==> config.mk <==
export PLATFORM = asap7
export DESIGN_NAME = id_ex_stage
export DESIGN_NICKNAME = d
export VERILOG_FILES = /design/src/rtl/mips_pkg.sv /design/src/rtl/id_ex_stage_alu_ctrl_decode.sv /design/src/rtl/id_ex_stage.sv
export SDC_FILE = /design/constraint.sdc
export NUM_CORES = 1
export LEC_CHECK = 0
export BUFFER_PORTS_ARGS = -buffer_cell BUFx2_ASAP7_75t_R
export CAP_MARGIN = 20
export CORE_MARGIN = 1
export CORE_UTILIZATION = 33
export CORNER = WC
export CTS_CLUSTER_DIAMETER = 10
export DETAILED_ROUTE_END_ITERATION = 10
export SLEW_MARGIN = 20
export SYNTH_ARGS = -nofsm -noshare
export SYNTH_HDL_FRONTEND = slang
export SYNTH_SLANG_ARGS = --single-unit
export TNS_END_PERCENT = 10
==> constraint.sdc <==
# times in ps, capacitances in fF
create_clock -name clk -period 671 [get_ports clk]
set_input_delay 134.2 -clock clk [delete_from_list [all_inputs] [get_ports clk]]
set_output_delay 134.2 -clock clk [all_outputs]
set_load 5 [all_outputs]
==> src/rtl/mips_pkg.sv <==
// Shared MIPS pipeline definitions: opcode/funct constants, ALU control encodings,
// branch types and the ID/EX register record.
package mips_pkg;

  localparam logic [5:0] OP_RTYPE = 6'h00;
  localparam logic [5:0] OP_BEQ   = 6'h04;
  localparam logic [5:0] OP_BNE   = 6'h05;
  localparam logic [5:0] OP_ADDI  = 6'h08;
  localparam logic [5:0] OP_ADDIU = 6'h09;
  localparam logic [5:0] OP_SLTI  = 6'h0A;
  localparam logic [5:0] OP_ANDI  = 6'h0C;
  localparam logic [5:0] OP_ORI   = 6'h0D;
  localparam logic [5:0] OP_XORI  = 6'h0E;
  localparam logic [5:0] OP_LUI   = 6'h0F;
  localparam logic [5:0] OP_LW    = 6'h23;
  localparam logic [5:0] OP_SW    = 6'h2B;

  localparam logic [5:0] F_SLL  = 6'h00;
  localparam logic [5:0] F_SRL  = 6'h02;
  localparam logic [5:0] F_SRA  = 6'h03;
  localparam logic [5:0] F_SLLV = 6'h04;
  localparam logic [5:0] F_SRLV = 6'h06;
  localparam logic [5:0] F_SRAV = 6'h07;
  localparam logic [5:0] F_ADD  = 6'h20;
  localparam logic [5:0] F_ADDU = 6'h21;
  localparam logic [5:0] F_SUB  = 6'h22;
  localparam logic [5:0] F_SUBU = 6'h23;
  localparam logic [5:0] F_AND  = 6'h24;
  localparam logic [5:0] F_OR   = 6'h25;
  localparam logic [5:0] F_XOR  = 6'h26;
  localparam logic [5:0] F_NOR  = 6'h27;
  localparam logic [5:0] F_SLT  = 6'h2A;

  localparam logic [1:0] FF_SHIFT = 2'b00;
  localparam logic [1:0] FF_SLT   = 2'b01;
  localparam logic [1:0] FF_ADD   = 2'b10;
  localparam logic [1:0] FF_LOGIC = 2'b11;

  localparam logic [1:0] SH_NONE = 2'b00;
  localparam logic [1:0] SH_SLL  = 2'b01;
  localparam logic [1:0] SH_SRL  = 2'b10;
  localparam logic [1:0] SH_SRA  = 2'b11;

  localparam logic [1:0] LG_AND = 2'b00;
  localparam logic [1:0] LG_OR  = 2'b01;
  localparam logic [1:0] LG_XOR = 2'b10;
  localparam logic [1:0] LG_NOR = 2'b11;

  localparam logic [1:0] AMT_CONST = 2'b00;
  localparam logic [1:0] AMT_REG   = 2'b01;

  localparam logic [1:0] BR_NONE = 2'b00;
  localparam logic [1:0] BR_EQ   = 2'b01;
  localparam logic [1:0] BR_NE   = 2'b10;

  typedef enum logic [1:0] {YSEL_RT, YSEL_SEXT, YSEL_ZEXT} ysel_e;
  typedef enum logic [1:0] {DST_NONE, DST_RD, DST_RT} dsel_e;

  typedef struct packed {
    logic [4:0] const_amt;
    logic [1:0] amt_sel;
    logic [1:0] logic_func;
    logic [1:0] shift_func;
    logic       add_sub;
    logic [1:0] final_func;
    ysel_e      ysel;
    dsel_e      dsel;
    logic       memread;
    logic       memwrite;
    logic [1:0] branch;
    logic       ovf_trap;
    logic       illegal;
  } dec_t;

  typedef struct packed {
    logic        valid;
    logic [31:0] x;
    logic [31:0] y;
    logic [4:0]  const_amt;
    logic [1:0]  amt_sel;
    logic [1:0]  logic_func;
    logic [1:0]  shift_func;
    logic        add_sub;
    logic [1:0]  final_func;
    logic [4:0]  rd;
    logic        regwrite;
    logic        memread;
    logic        memwrite;
    logic [31:0] store_data;
    logic [1:0]  branch;
    logic        ovf_trap;
    logic        illegal;
  } ex_out_t;

  // Bubble differs from the reset image only in final_func selecting the adder.
  function automatic ex_out_t ex_bubble();
    ex_out_t b;
    b = '0;
    b.final_func = FF_ADD;
    return b;
  endfunction

endpackage

==> src/rtl/id_ex_stage_alu_ctrl_decode.sv <==
// Combinational decode of a MIPS instruction into ALU control fields,
// operand/destination selects, memory/branch controls and the illegal flag.
module alu_ctrl_decode
  import mips_pkg::*;
(
  input  logic [31:0] instr_i,
  output dec_t        dec_o
);

  logic [5:0] op;
  logic [5:0] funct;
  logic [4:0] shamt;
  logic       unused_fields;

  assign op            = instr_i[31:26];
  assign funct         = instr_i[5:0];
  assign shamt         = instr_i[10:6];
  assign unused_fields = ^instr_i[25:11];

  always_comb begin
    dec_o            = '0;
    dec_o.final_func = FF_ADD;
    dec_o.ysel       = YSEL_RT;
    dec_o.dsel       = DST_NONE;
    case (op)
      OP_RTYPE: begin
        dec_o.dsel = DST_RD;
        case (funct)
          F_SLL, F_SRL, F_SRA, F_SLLV, F_SRLV, F_SRAV: begin
            // funct[2] marks the variable-amount forms; funct[1:0]=00 is a left shift
            dec_o.final_func = FF_SHIFT;
            dec_o.amt_sel    = funct[2] ? AMT_REG : AMT_CONST;
            dec_o.const_amt  = funct[2] ? 5'd0 : shamt;
            dec_o.shift_func = (funct[1:0] == 2'b00) ? SH_SLL : funct[1:0];
          end
          F_ADD, F_SUB: begin
            dec_o.add_sub  = funct[1];
            dec_o.ovf_trap = 1'b1;
          end
          F_ADDU, F_SUBU: dec_o.add_sub = funct[1];
          F_AND, F_OR, F_XOR, F_NOR: begin
            dec_o.final_func = FF_LOGIC;
            dec_o.logic_func = funct[1:0];
          end
          F_SLT: begin
            dec_o.final_func = FF_SLT;
            dec_o.add_sub    = 1'b1;
          end
          default: begin
            dec_o.illegal = 1'b1;
            dec_o.dsel    = DST_NONE;
          end
        endcase
      end
      OP_ADDI: begin
        dec_o.ysel     = YSEL_SEXT;
        dec_o.dsel     = DST_RT;
        dec_o.ovf_trap = 1'b1;
      end
      OP_ADDIU: begin
        dec_o.ysel = YSEL_SEXT;
        dec_o.dsel = DST_RT;
      end
      OP_SLTI: begin
        dec_o.ysel       = YSEL_SEXT;
        dec_o.dsel       = DST_RT;
        dec_o.final_func = FF_SLT;
        dec_o.add_sub    = 1'b1;
      end
      OP_ANDI, OP_ORI, OP_XORI: begin
        dec_o.ysel       = YSEL_ZEXT;
        dec_o.dsel       = DST_RT;
        dec_o.final_func = FF_LOGIC;
        dec_o.logic_func = op[1:0];
      end
      OP_LUI: begin
        dec_o.ysel       = YSEL_ZEXT;
        dec_o.dsel       = DST_RT;
        dec_o.final_func = FF_SHIFT;
        dec_o.shift_func = SH_SLL;
        dec_o.amt_sel    = AMT_CONST;
        dec_o.const_amt  = 5'd16;
      end
      OP_LW: begin
        dec_o.ysel    = YSEL_SEXT;
        dec_o.dsel    = DST_RT;
        dec_o.memread = 1'b1;
      end
      OP_SW: begin
        dec_o.ysel     = YSEL_SEXT;
        dec_o.memwrite = 1'b1;
      end
      OP_BEQ, OP_BNE: begin
        dec_o.add_sub = 1'b1;
        dec_o.branch  = (op == OP_BEQ) ? BR_EQ : BR_NE;
      end
      default: dec_o.illegal = 1'b1;
    endcase
  end

endmodule

==> src/rtl/id_ex_stage.sv <==
// ID/EX pipeline register with decode, operand selection and stall/flush control.
// Optional EX/MEM and MEM/WB operand forwarding is enabled by ID_EX_FORWARD_EN.
module id_ex_stage
  import mips_pkg::*;
(
  input  logic        clk,
  input  logic        rst,
  input  logic        stall,
  input  logic        flush,
  input  logic        in_valid,
  input  logic [31:0] instr,
  input  logic [31:0] rs_data,
  input  logic [31:0] rt_data,
  input  logic        exmem_wr,
  input  logic [4:0]  exmem_rd,
  input  logic [31:0] exmem_res,
  input  logic        memwb_wr,
  input  logic [4:0]  memwb_rd,
  input  logic [31:0] memwb_res,
  output logic        ex_valid,
  output logic [31:0] alu_x,
  output logic [31:0] alu_y,
  output logic [4:0]  const_amt,
  output logic [1:0]  amt_sel,
  output logic [1:0]  logic_func,
  output logic [1:0]  shift_func,
  output logic        add_sub,
  output logic [1:0]  final_func,
  output logic [4:0]  ex_rd,
  output logic        ex_regwrite,
  output logic        ex_memread,
  output logic        ex_memwrite,
  output logic [31:0] ex_store_data,
  output logic [1:0]  ex_branch,
  output logic        ex_ovf_trap,
  output logic        ex_illegal
);

  dec_t        dec;
  ex_out_t     ex_d, ex_q, ld;
  logic [31:0] fwd_rs, fwd_rt;
  logic [4:0]  rt_idx, dst;
  logic [31:0] imm_sext, imm_zext;

  alu_ctrl_decode u_dec (
    .instr_i (instr),
    .dec_o   (dec)
  );

  assign rt_idx   = instr[20:16];
  assign imm_sext = {{16{instr[15]}}, instr[15:0]};
  assign imm_zext = {16'h0000, instr[15:0]};

`ifdef ID_EX_FORWARD_EN
  logic [4:0] rs_idx;
  assign rs_idx = instr[25:21];

  // EX/MEM is applied last so it overrides the older MEM/WB result.
  always_comb begin
    fwd_rs = rs_data;
    fwd_rt = rt_data;
    if (memwb_wr && (memwb_rd != 5'd0) && (memwb_rd == rs_idx)) fwd_rs = memwb_res;
    if (memwb_wr && (memwb_rd != 5'd0) && (memwb_rd == rt_idx)) fwd_rt = memwb_res;
    if (exmem_wr && (exmem_rd != 5'd0) && (exmem_rd == rs_idx)) fwd_rs = exmem_res;
    if (exmem_wr && (exmem_rd != 5'd0) && (exmem_rd == rt_idx)) fwd_rt = exmem_res;
  end
`else
  logic unused_fwd;
  assign fwd_rs     = rs_data;
  assign fwd_rt     = rt_data;
  assign unused_fwd = ^{exmem_wr, exmem_rd, exmem_res, memwb_wr, memwb_rd, memwb_res};
`endif

  always_comb begin
    case (dec.dsel)
      DST_RD:  dst = instr[15:11];
      DST_RT:  dst = rt_idx;
      default: dst = 5'd0;
    endcase
  end

  always_comb begin
    ld            = '0;
    ld.valid      = 1'b1;
    ld.x          = fwd_rs;
    case (dec.ysel)
      YSEL_SEXT: ld.y = imm_sext;
      YSEL_ZEXT: ld.y = imm_zext;
      default:   ld.y = fwd_rt;
    endcase
    ld.const_amt  = dec.const_amt;
    ld.amt_sel    = dec.amt_sel;
    ld.logic_func = dec.logic_func;
    ld.shift_func = dec.shift_func;
    ld.add_sub    = dec.add_sub;
    ld.final_func = dec.final_func;
    ld.rd         = dst;
    ld.regwrite   = (dec.dsel != DST_NONE) && (dst != 5'd0);
    ld.memread    = dec.memread;
    ld.memwrite   = dec.memwrite;
    ld.store_data = fwd_rt;
    ld.branch     = dec.branch;
    ld.ovf_trap   = dec.ovf_trap;
    ld.illegal    = dec.illegal;
  end

  assign ex_d = (flush || !in_valid) ? ex_bubble() : ld;

  // Flush overrides stall, so the register also loads when flushing.
  always_ff @(posedge clk or posedge rst) begin
    if (rst)                 ex_q <= '0;
    else if (flush || !stall) ex_q <= ex_d;
  end

  assign ex_valid      = ex_q.valid;
  assign alu_x         = ex_q.x;
  assign alu_y         = ex_q.y;
  assign const_amt     = ex_q.const_amt;
  assign amt_sel       = ex_q.amt_sel;
  assign logic_func    = ex_q.logic_func;
  assign shift_func    = ex_q.shift_func;
  assign add_sub       = ex_q.add_sub;
  assign final_func    = ex_q.final_func;
  assign ex_rd         = ex_q.rd;
  assign ex_regwrite   = ex_q.regwrite;
  assign ex_memread    = ex_q.memread;
  assign ex_memwrite   = ex_q.memwrite;
  assign ex_store_data = ex_q.store_data;
  assign ex_branch     = ex_q.branch;
  assign ex_ovf_trap   = ex_q.ovf_trap;
  assign ex_illegal    = ex_q.illegal;

endmodule

==> results.json, run 1 <==
{
  "p_leak_nw": 1100,
  "p_per_area_mw_per_mm2": 3480,
  "whs_ps": 26.0,
  "avgSynthCellArea_sq_um": 0.140,
  "cts-root-buf": "BUFx4",
  "synthCells": 619,
  "drc": 0,
  "status": "finished clean",
  "gr-total-overflow": 0,
  "finalHoldViolCount": 0,
  "synthSimpleGateAreaFrac_pct": 6.99,
  "ys_ff_latch": 122,
  "cpMaxStageDelayCell": "DFFASRHQNx1",
  "reg2reg_depth": 2,
  "ys_types": 30,
  "clkPwrFrac_pct": 50.9,
  "hold_class": "input pin to asynchronous set/reset pin",
  "routed_wl_um": 2290,
  "critPathBufInv": 2,
  "r2r_start": "alu_y[27]",
  "final_layout_size_suffix_gt1_share_pct": 35.0,
  "critPathLaunchType": "flip-flop",
  "period_minus_slack_ps": 422,
  "place_ws_ps": 150,
  "num_antenna_cells": 0,
  "route.m4.wl_um": 298,
  "path_delay_family": "flip-flops",
  "yosys_warnings": 1,
  "maxCapViolations": 0,
  "fin_nets": 1036,
  "finalWorstSetupSlack_ps": 249,
  "coreArea_sq_um": 257,
  "ctsHoldBuffers": 0,
  "period_share_pct": 62.8,
  "wl_m3_um": 1010,
  "worst_path_largest_cell_delay_ps": 101,
  "synth_comb_area_leader": "compound AO/OA/AOI/OAI gates",
  "die_width_um": 18.2,
  "final_common_cell": "BUFx2",
  "synth-compound-area-share_pct": 21.3,
  "internal_power_w": 0.000262,
  "grt_start_max_net_pins": 85,
  "clock.fmax_mhz": 2370,
  "clkLatencyLatePin_ps": 121,
  "routed-via-count": 6801,
  "synth_fa_ha_area_share_pct": 0,
  "synth.area.top_cells": "DFFASRHQNx1 53%, AO32x1 13%, BUFx2 9.8%",
  "grt_pass1_vias": 6199,
  "cts_tree": "built",
  "row_count": 59,
  "gp_congestion": 0.547,
  "synth_top_area_cell": "DFFASRHQNx1",
  "irDropWorstVdd_v": 0.00131,
  "slew_violations": 0,
  "die_h_um": 18.2,
  "cts_setup_buffers": 0,
  "cts-buffers-inserted": 17,
  "area_growth_pct": 25.6,
  "clock_sinks": 122,
  "crit_chain": "INVx1, BUFx2",
  "grt.total_usage_pct": 8.25,
  "h-tree-depth": 4,
  "setup-tns-final_ps": 0,
  "rrSetupSlack_ps": 485,
  "p_sw_w": 0.000115,
  "reg2reg_to": "alu_y[27]",
  "cp_max_fo": 2,
  "clock_path_buffers": 2,
  "required_ps": 537,
  "netlist.area_leader.share_pct": 53.5,
  "first_pass_iters": 4,
  "switching_share_pct": 30.4,
  "worstSetupEndpoint": "add_sub",
  "rsz0062_at_grt": "false",
  "worst_clock_skew_ps": 0,
  "cts_resized": 0,
  "path_depth": 2,
  "crit_start": "add_sub",
  "synth_area_sq_um": 86.5,
  "dp_hpwl_um": 1600,
  "ant_nets": 0,
  "path_clk_slew_ps": 21,
  "grt_pass1_wl_um": 3390,
  "seqPwrFrac_pct": 30.8,
  "worst-setup-path-type": "flip-flop to output pin",
  "worst_slew_pin_slew_ps": 194,
  "dieArea_sq_um": 331,
  "via_per_inst": 6.88,
  "setup_violations": 0,
  "final_cell_mix": "220 x BUFx2, 138 x INVx1, 122 x DFFASRHQNx1, 122 x TIEHIx1, 98 x AO32x1",
  "slew_headroom_pct": 39.5,
  "io_buffers": 217,
  "endpoint_kind": "output pin",
  "start_util_pct": 33.6,
  "ys_seq_area_share_pct": 53.5,
  "synthXorXnorAreaFrac_pct": 0,
  "wl_m2_um": 855,
  "p_comb_share_pct": 18.3,
  "io-pin-count": 300,
  "arrival_ps": 288,
  "detail_route.wl_per_cell_um": 2.32,
  "drt_iter0_drc": 202
}
## synthesized netlist by cell type, drive strengths merged
| cell type | n |
|---|---|
| AND3 | 5 |
| OAI21 | 2 |
| AND5 | 2 |
| AO32 | 98 |
| OR2 | 1 |
| OR3 | 5 |
| OA211 | 3 |
| NOR3 | 1 |
| BUF | 128 |
| AOI21 | 2 |
| OA22 | 1 |
| AO221 | 17 |
| AND4 | 4 |
| AND2 | 34 |
| AO21 | 34 |
| OR4 | 4 |
| INV | 140 |
| OR5 | 3 |
| NAND2 | 4 |
| OAI22 | 1 |
| OA21 | 3 |
| TIELO | 1 |
| DFFASRHQN | 122 |
| TIEHI | 1 |
| AO22 | 1 |
| NOR2 | 2 |
## per-stage QoR
stage	cell area, sq um	instances	utilization, %	power (W)
2_1_floorplan	91.8	740	-	0.000170
3_5_place_dp	103	956	39.9	0.000187
6_report	109	989	42.2	0.000378
3_3_place_gp	103	956	39.9	0.000187
4_1_cts	108	987	42.0	0.000380
5_1_grt	109	989	42.2	0.000391
## cell families after synthesis
| kind of cell | count (synthesis) |
|---|---|
| AO/OA/AOI/OAI | 162 |
| buffers and inverters | 268 |
| AND/OR/NAND/NOR | 65 |
| flip-flops | 122 |
| other | 2 |
## worst min path at each step
stage,from,endpoint,slack (ps),depth (start not counted)
floorplan,add_sub,add_sub,80,1
global placement,add_sub,add_sub,84,1
detailed placement,add_sub,add_sub,83,1
CTS,rs_data[28],alu_x[28],36,2
global route,rst,alu_x[15],18,2
finish,rst,alu_x[15],26,2
## routing by layer
layer | global-route usage, % | share of wire, %
M5 | 3.25 | 5.7
M7 | 0 | 0
M3 | 14.8 | 44
M2 | 19.0 | 37
M4 | 3.89 | 13
M6 | 0 | 0
## power groups by stage
stage / logic, W / clock network [W] / registers (W)
4_1_cts: 0.0000686 / 0.000195 / 0.000117
3_3_place_gp: 0.0000682 / 0 / 0.000119
3_5_place_dp: 0.0000684 / 0 / 0.000119
2_1_floorplan: 0.0000514 / 0 / 0.000119
5_1_grt: 0.0000728 / 0.000201 / 0.000117
6_report: 0.0000691 / 0.000192 / 0.000116
## flip-flops by register name (all words and copies together), names as in the netlist
signal         cells
ex_store_data     32
ex_memwrite        1
ex_memread         1
alu_x             32
ex_ovf_trap        1
const_amt          5
amt_sel            1
ex_regwrite        1
add_sub            1
ex_branch          2
ex_illegal         1
ex_rd              5
ex_valid           1
alu_y             32
final_func         2
logic_func         2
shift_func         2
## final cells by class
| class | instances | area [sq um] |
|---|---|---|
| Clock buffer | 28 | 5.16 |
| Clock inverter | 3 | 0.233 |
| Timing Repair Buffer | 228 | 17.5 |
| Tap cell | 118 | 3.44 |
| Sequential cell | 122 | 46.2 |
| Multi-Input combinational cell | 227 | 24.5 |
| Inverter | 140 | 6.21 |
| Tie cell | 123 | 5.38 |
| Fill cell | 1318 | 149 |
Note: power is estimated with default switching activity, not from simulation.
==> run 2, diff against run 1 <==
==> constraint.sdc (replaced) <==
# times in ps, capacitances in fF
create_clock -name clk -period 440 [get_ports clk]
set_input_delay 88 -clock clk [delete_from_list [all_inputs] [get_ports clk]]
set_output_delay 88 -clock clk [all_outputs]
set_load 5 [all_outputs]
==> run 2 against run 1 <==
  * Register-to-register slack got worse by 230 ps
  * Power increased by 51%
  * Sequential power increased by 53%
  * Global-route usage about the same
  * Non-clock buffer count increased by 78
  * Critical endpoint unchanged
  * Cell count increased by 8.0%
  * Via count increased by 3.5%
  * First-iteration DRC count increased by 21%
  * Setup slack got worse by 180 ps
  * Core utilization increased by 2.1 points
  * Die area unchanged
  * Flip-flop and latch count unchanged
==> results.json, run 2 (synthesis gave the netlist of run 1 again) <==
{
  "status": "finished clean",
  "required_ps": 352,
  "setup-tns-final_ps": 0,
  "path_clk_slew_ps": 24,
  "arrival_ps": 286,
  "row_count": 59,
  "whs_ps": 12.1,
  "final_common_cell": "BUFx2",
  "endpoint_kind": "output pin",
  "coreArea_sq_um": 257,
  "final_cell_mix": "289 x BUFx2, 138 x INVx1, 122 x DFFASRHQNx1, 122 x TIEHIx1, 98 x AO32x1",
  "grt_start_max_net_pins": 85,
  "gp_congestion": 0.546,
  "detail_route.wl_per_cell_um": 2.17,
  "p_leak_nw": 1180,
  "worst-setup-path-type": "flip-flop to output pin",
  "num_antenna_cells": 0,
  "rsz0062_at_grt": "false",
  "hold_class": "input pin to flip-flop",
  "cts-root-buf": "BUFx4",
  "start_util_pct": 33.6,
  "grt.total_usage_pct": 8.27,
  "first_pass_iters": 4,
  "irDropWorstVdd_v": 0.00198,
  "final_layout_size_suffix_gt1_share_pct": 40.4,
  "rrSetupSlack_ps": 252,
  "dp_hpwl_um": 1640,
  "clock_path_buffers": 2,
  "critPathLaunchType": "flip-flop",
  "cp_max_fo": 2,
  "drt_iter0_drc": 244,
  "grt_pass1_vias": 6386,
  "slew_violations": 0,
  "grt_pass1_wl_um": 3420,
  "place_ws_ps": -17.1,
  "drc": 0,
  "postLayoutCoreUtil_pct": 44.3,
  "setup_violations": 0,
  "die_width_um": 18.2,
  "cts-buffers-inserted": 17,
  "period_minus_slack_ps": 374,
  "cts_setup_buffers": 0,
  "clock_sinks": 122,
  "period_share_pct": 85.0,
  "worst_slew_pin_slew_ps": 216,
  "ant_nets": 0,
  "p_per_area_mw_per_mm2": 5000,
  "dieArea_sq_um": 331,
  "clkLatencyLatePin_ps": 121,
  "maxCapViolations": 0,
  "h-tree-depth": 4,
  "clock.fmax_mhz": 2670,
  "cts_tree": "built",
  "finalHoldViolCount": 0,
  "io-pin-count": 300,
  "slew_headroom_pct": 32.6,
  "routed-via-count": 7038,
  "die_h_um": 18.2,
  "via_per_inst": 6.59,
  "area_growth_pct": 31.8,
  "finalWorstSetupSlack_ps": 66.2,
  "worst_clock_skew_ps": 0,
  "gr-total-overflow": 0,
  "io_buffers": 217,
  "fin_nets": 1114,
  "routed_wl_um": 2320
}
-- run 2: cell count changes in the layout (fill, tap and decap cells not counted), sizes merged --
cell	delta
BUF	+71
INV	+8
-- run 2: path summary, 6_finish.rpt --
| check | end | cells after the start | startpoint |
|---|---|---|---|
| worst max-delay path | add_sub | 2 | add_sub |
| worst min-delay path | amt_sel[0] | 2 | instr[2] |
| worst max register to register | alu_y[27] | 2 | alu_y[27] |
| worst min register to register | add_sub | 1 | add_sub |
| max in group asynchronous | ex_branch[1] | 4 | rst |
| min in group asynchronous | alu_x[7] | 3 | rst |
-- run 2: area by class of cell --
cell class | instances | area (sq um)
Inverter | 140 | 6.21
Tie cell | 123 | 5.38
Clock inverter | 11 | 1.04
Tap cell | 118 | 3.44
Clock buffer | 21 | 4.13
Sequential cell | 122 | 46.2
Timing Repair Buffer | 306 | 23.1
Multi-Input combinational cell | 227 | 24.5
Fill cell | 1350 | 143
-- run 2: metal layers --
metal	track usage, %	routed length [um]	part of all wire, %	vias up
M7	0	0	0	-
M6	0	0	0	0
M5	2.90	115	5.0	0
M4	3.62	290	13	119
M3	15.3	1050	46	556
M2	19.2	854	37	3812
M1	-	-	-	2551
-- run 2: report_power, final --
part | internal (W) | switching [W] | total [W]
registers | 0.000174 | 0.00000314 | 0.000177
logic | 0.0000428 | 0.0000699 | 0.000114
clock network | 0.000163 | 0.000116 | 0.000279
total | 0.000380 | 0.000189 | 0.000570
-- run 2: metrics by stage --
step           cells  area [sq um]  total power, W
2_1_floorplan    740          91.8        0.000259
3_3_place_gp     978           105        0.000287
3_5_place_dp     978           105        0.000288
4_1_cts         1067           114        0.000575
5_1_grt         1068           114        0.000589
6_report        1068           114        0.000570
-- run 2: worst max-delay path: stages (launching register included) --
cell         delay (ps)
DFFASRHQNx1          99
INVx1                21
BUFx2                44
-- run 2: timing repair --
action,in CTS,in global routing
hold buffers,57,1
resized for setup,0,0
hold endpoints to repair,57,8
==> run 3, diff against run 2 <==
==> constraint.sdc (replaced) <==
# times in ps, capacitances in fF
create_clock -name clk -period 320 [get_ports clk]
set_input_delay 64 -clock clk [delete_from_list [all_inputs] [get_ports clk]]
set_output_delay 64 -clock clk [all_outputs]
set_load 5 [all_outputs]
==> run 3 against run 2 <==
  * The flow now finishes with violations (negative setup slack)
  * Via count rose by 8.1%
  * Sequential power up 38%
  * Core utilization rose by 4.4 points
  * Highest routed layer unchanged
  * Wire length increased by 5.7%
  * Largest cell class unchanged
  * Power grew 42%
  * Setup slack lost 92 ps
  * Hold slack got worse by 5.0 ps
  * Critical endpoint unchanged
  * Critical path depth is the same
  * Clock skew did not move
==> results.json, run 3 (synthesis gave the netlist of run 1 again) <==
{
  "violations": "negative setup slack",
  "p_comb_share_pct": 22.7,
  "internal_power_w": 0.000542,
  "cts_tree": "built",
  "postLayoutCoreUtil_pct": 48.8,
  "grt_start_max_net_pins": 43,
  "ant_nets": 0,
  "cts-root-buf": "BUFx4",
  "h-tree-depth": 4,
  "final_layout_size_suffix_gt1_share_pct": 47.9,
  "critPathLaunchType": "flip-flop",
  "cp_max_fo": 2,
  "clock.fmax_mhz": 2890,
  "cts-buffers-inserted": 17,
  "clock_sinks": 122,
  "slew_headroom_pct": 32.0,
  "clkPwrFrac_pct": 47.2,
  "final_common_cell": "BUFx2",
  "fin_nets": 1233,
  "period_minus_slack_ps": 346,
  "irDropWorstVdd_v": 0.00264,
  "endpoint_kind": "output pin",
  "rrSetupSlack_ps": 114,
  "via_per_inst": 6.41,
  "r2r_start": "alu_y[16]",
  "seqPwrFrac_pct": 30.1,
  "io_buffers": 217,
  "finalHoldViolCount": 0,
  "rsz0062_at_grt": "true",
  "gp_congestion": 0.547,
  "maxCapViolations": 0,
  "dp_hpwl_um": 1770,
  "grt_pass1_wl_um": 3690,
  "switching_share_pct": 33.0,
  "p_sw_w": 0.000268,
  "row_count": 59,
  "routed-via-count": 7605,
  "area_growth_pct": 45.0,
  "clock_path_buffers": 2,
  "p_leak_nw": 1460,
  "routed_wl_um": 2450,
  "p_per_area_mw_per_mm2": 6470,
  "grt.total_usage_pct": 8.84,
  "final_cell_mix": "283 x BUFx2, 129 x INVx1, 122 x DFFASRHQNx1, 122 x TIEHIx1, 118 x BUFx3",
  "die_width_um": 18.2,
  "required_ps": 256,
  "slew_violations": 0,
  "p_total_w": 0.000811,
  "coreArea_sq_um": 257,
  "worst_slew_pin_slew_ps": 218,
  "dieArea_sq_um": 331,
  "worst_clock_skew_ps": 0,
  "die_h_um": 18.2,
  "path_clk_slew_ps": 23,
  "drt_iter0_drc": 164,
  "start_util_pct": 33.6,
  "hold_class": "input pin to flip-flop",
  "drc": 0,
  "hold_start": "rt_data[14]",
  "arrival_ps": 282,
  "io-pin-count": 300,
  "gr-total-overflow": 0,
  "num_antenna_cells": 0,
  "dp_cells": 1015,
  "worst-setup-path-type": "flip-flop to output pin",
  "fin_cells": 1187,
  "period_share_pct": 108,
  "fin_area_sq_um": 125,
  "whs_ps": 7.10,
  "status": "finished, violations left",
  "setup_violations": 122,
  "clkLatencyLatePin_ps": 122,
  "post_dp_cell_area_sq_um": 108,
  "detail_route.wl_per_cell_um": 2.06,
  "finalWorstSetupSlack_ps": -26.1,
  "crit_start": "add_sub",
  "grt_pass1_vias": 7100,
  "first_pass_iters": 4
}
-- run 3: path summary, 6_finish.rpt --
check,to,cells after the start
max,add_sub,2
min,ex_store_data[14],3
max reg2reg,alu_y[16],3
min reg2reg,ex_branch[1],2
max in group asynchronous,alu_x[17],5
min in group asynchronous,alu_x[11],4
-- run 3: worst max-delay path: stages (launching register included) --
cell,delay [ps]
DFFASRHQNx1,101
INVx1,21
BUFx3,37
-- run 3: what timing repair did --
item | CTS | global route
endpoints found under the setup margin | 122 | 122
gates resized for setup | 133 | 14
hold buffers | 121 | 10
endpoints found under the hold margin | 112 | 10
setup buffers | 4 | 5
pin swaps | 0 | 0
-- run 3: metrics by stage --
step                      setup WS [ps]  TNS (ps)
after floorplan                   -65.1     -4355
after global placement            -99.7     -7405
after detailed placement           -106     -7568
after CTS                         -29.9     -2332
after global routing              -39.8     -3549
final                             -26.1     -1868
-- run 3: cell type report --
type                    instances  area (sq um)
fillers                      1327           132
clock inverters                11          1.05
multi-input cells             227          24.5
repair buffers                425          34.4
clock buffers                  21          4.10
well taps                     118          3.44
tie cells                     123          5.38
flip-flops and latches        122          46.2
inverters                     140          6.34
-- run 3: per-layer routing --
metal | GRT usage, % | wire length, um | vias up | part of all wire (%)
M1 | - | - | 2789 | -
M2 | 19.5 | 867 | 4084 | 35
M3 | 17.7 | 1180 | 601 | 48
M4 | 3.44 | 290 | 131 | 12
M5 | 2.71 | 111 | 0 | 4.5
M6 | 0 | 0 | 0 | 0
M7 | 0 | 0 | - | 0
-- run 3: power by group through the flow --
stage / combinational [W] / sequential (W) / clock [W]
after global routing: 0.000193 / 0.000245 / 0.000401
after floorplan: 0.000107 / 0.000249 / 0
after detailed placement: 0.000153 / 0.000249 / 0
after global placement: 0.000153 / 0.000249 / 0
after CTS: 0.000181 / 0.000244 / 0.000389
final: 0.000184 / 0.000244 / 0.000383
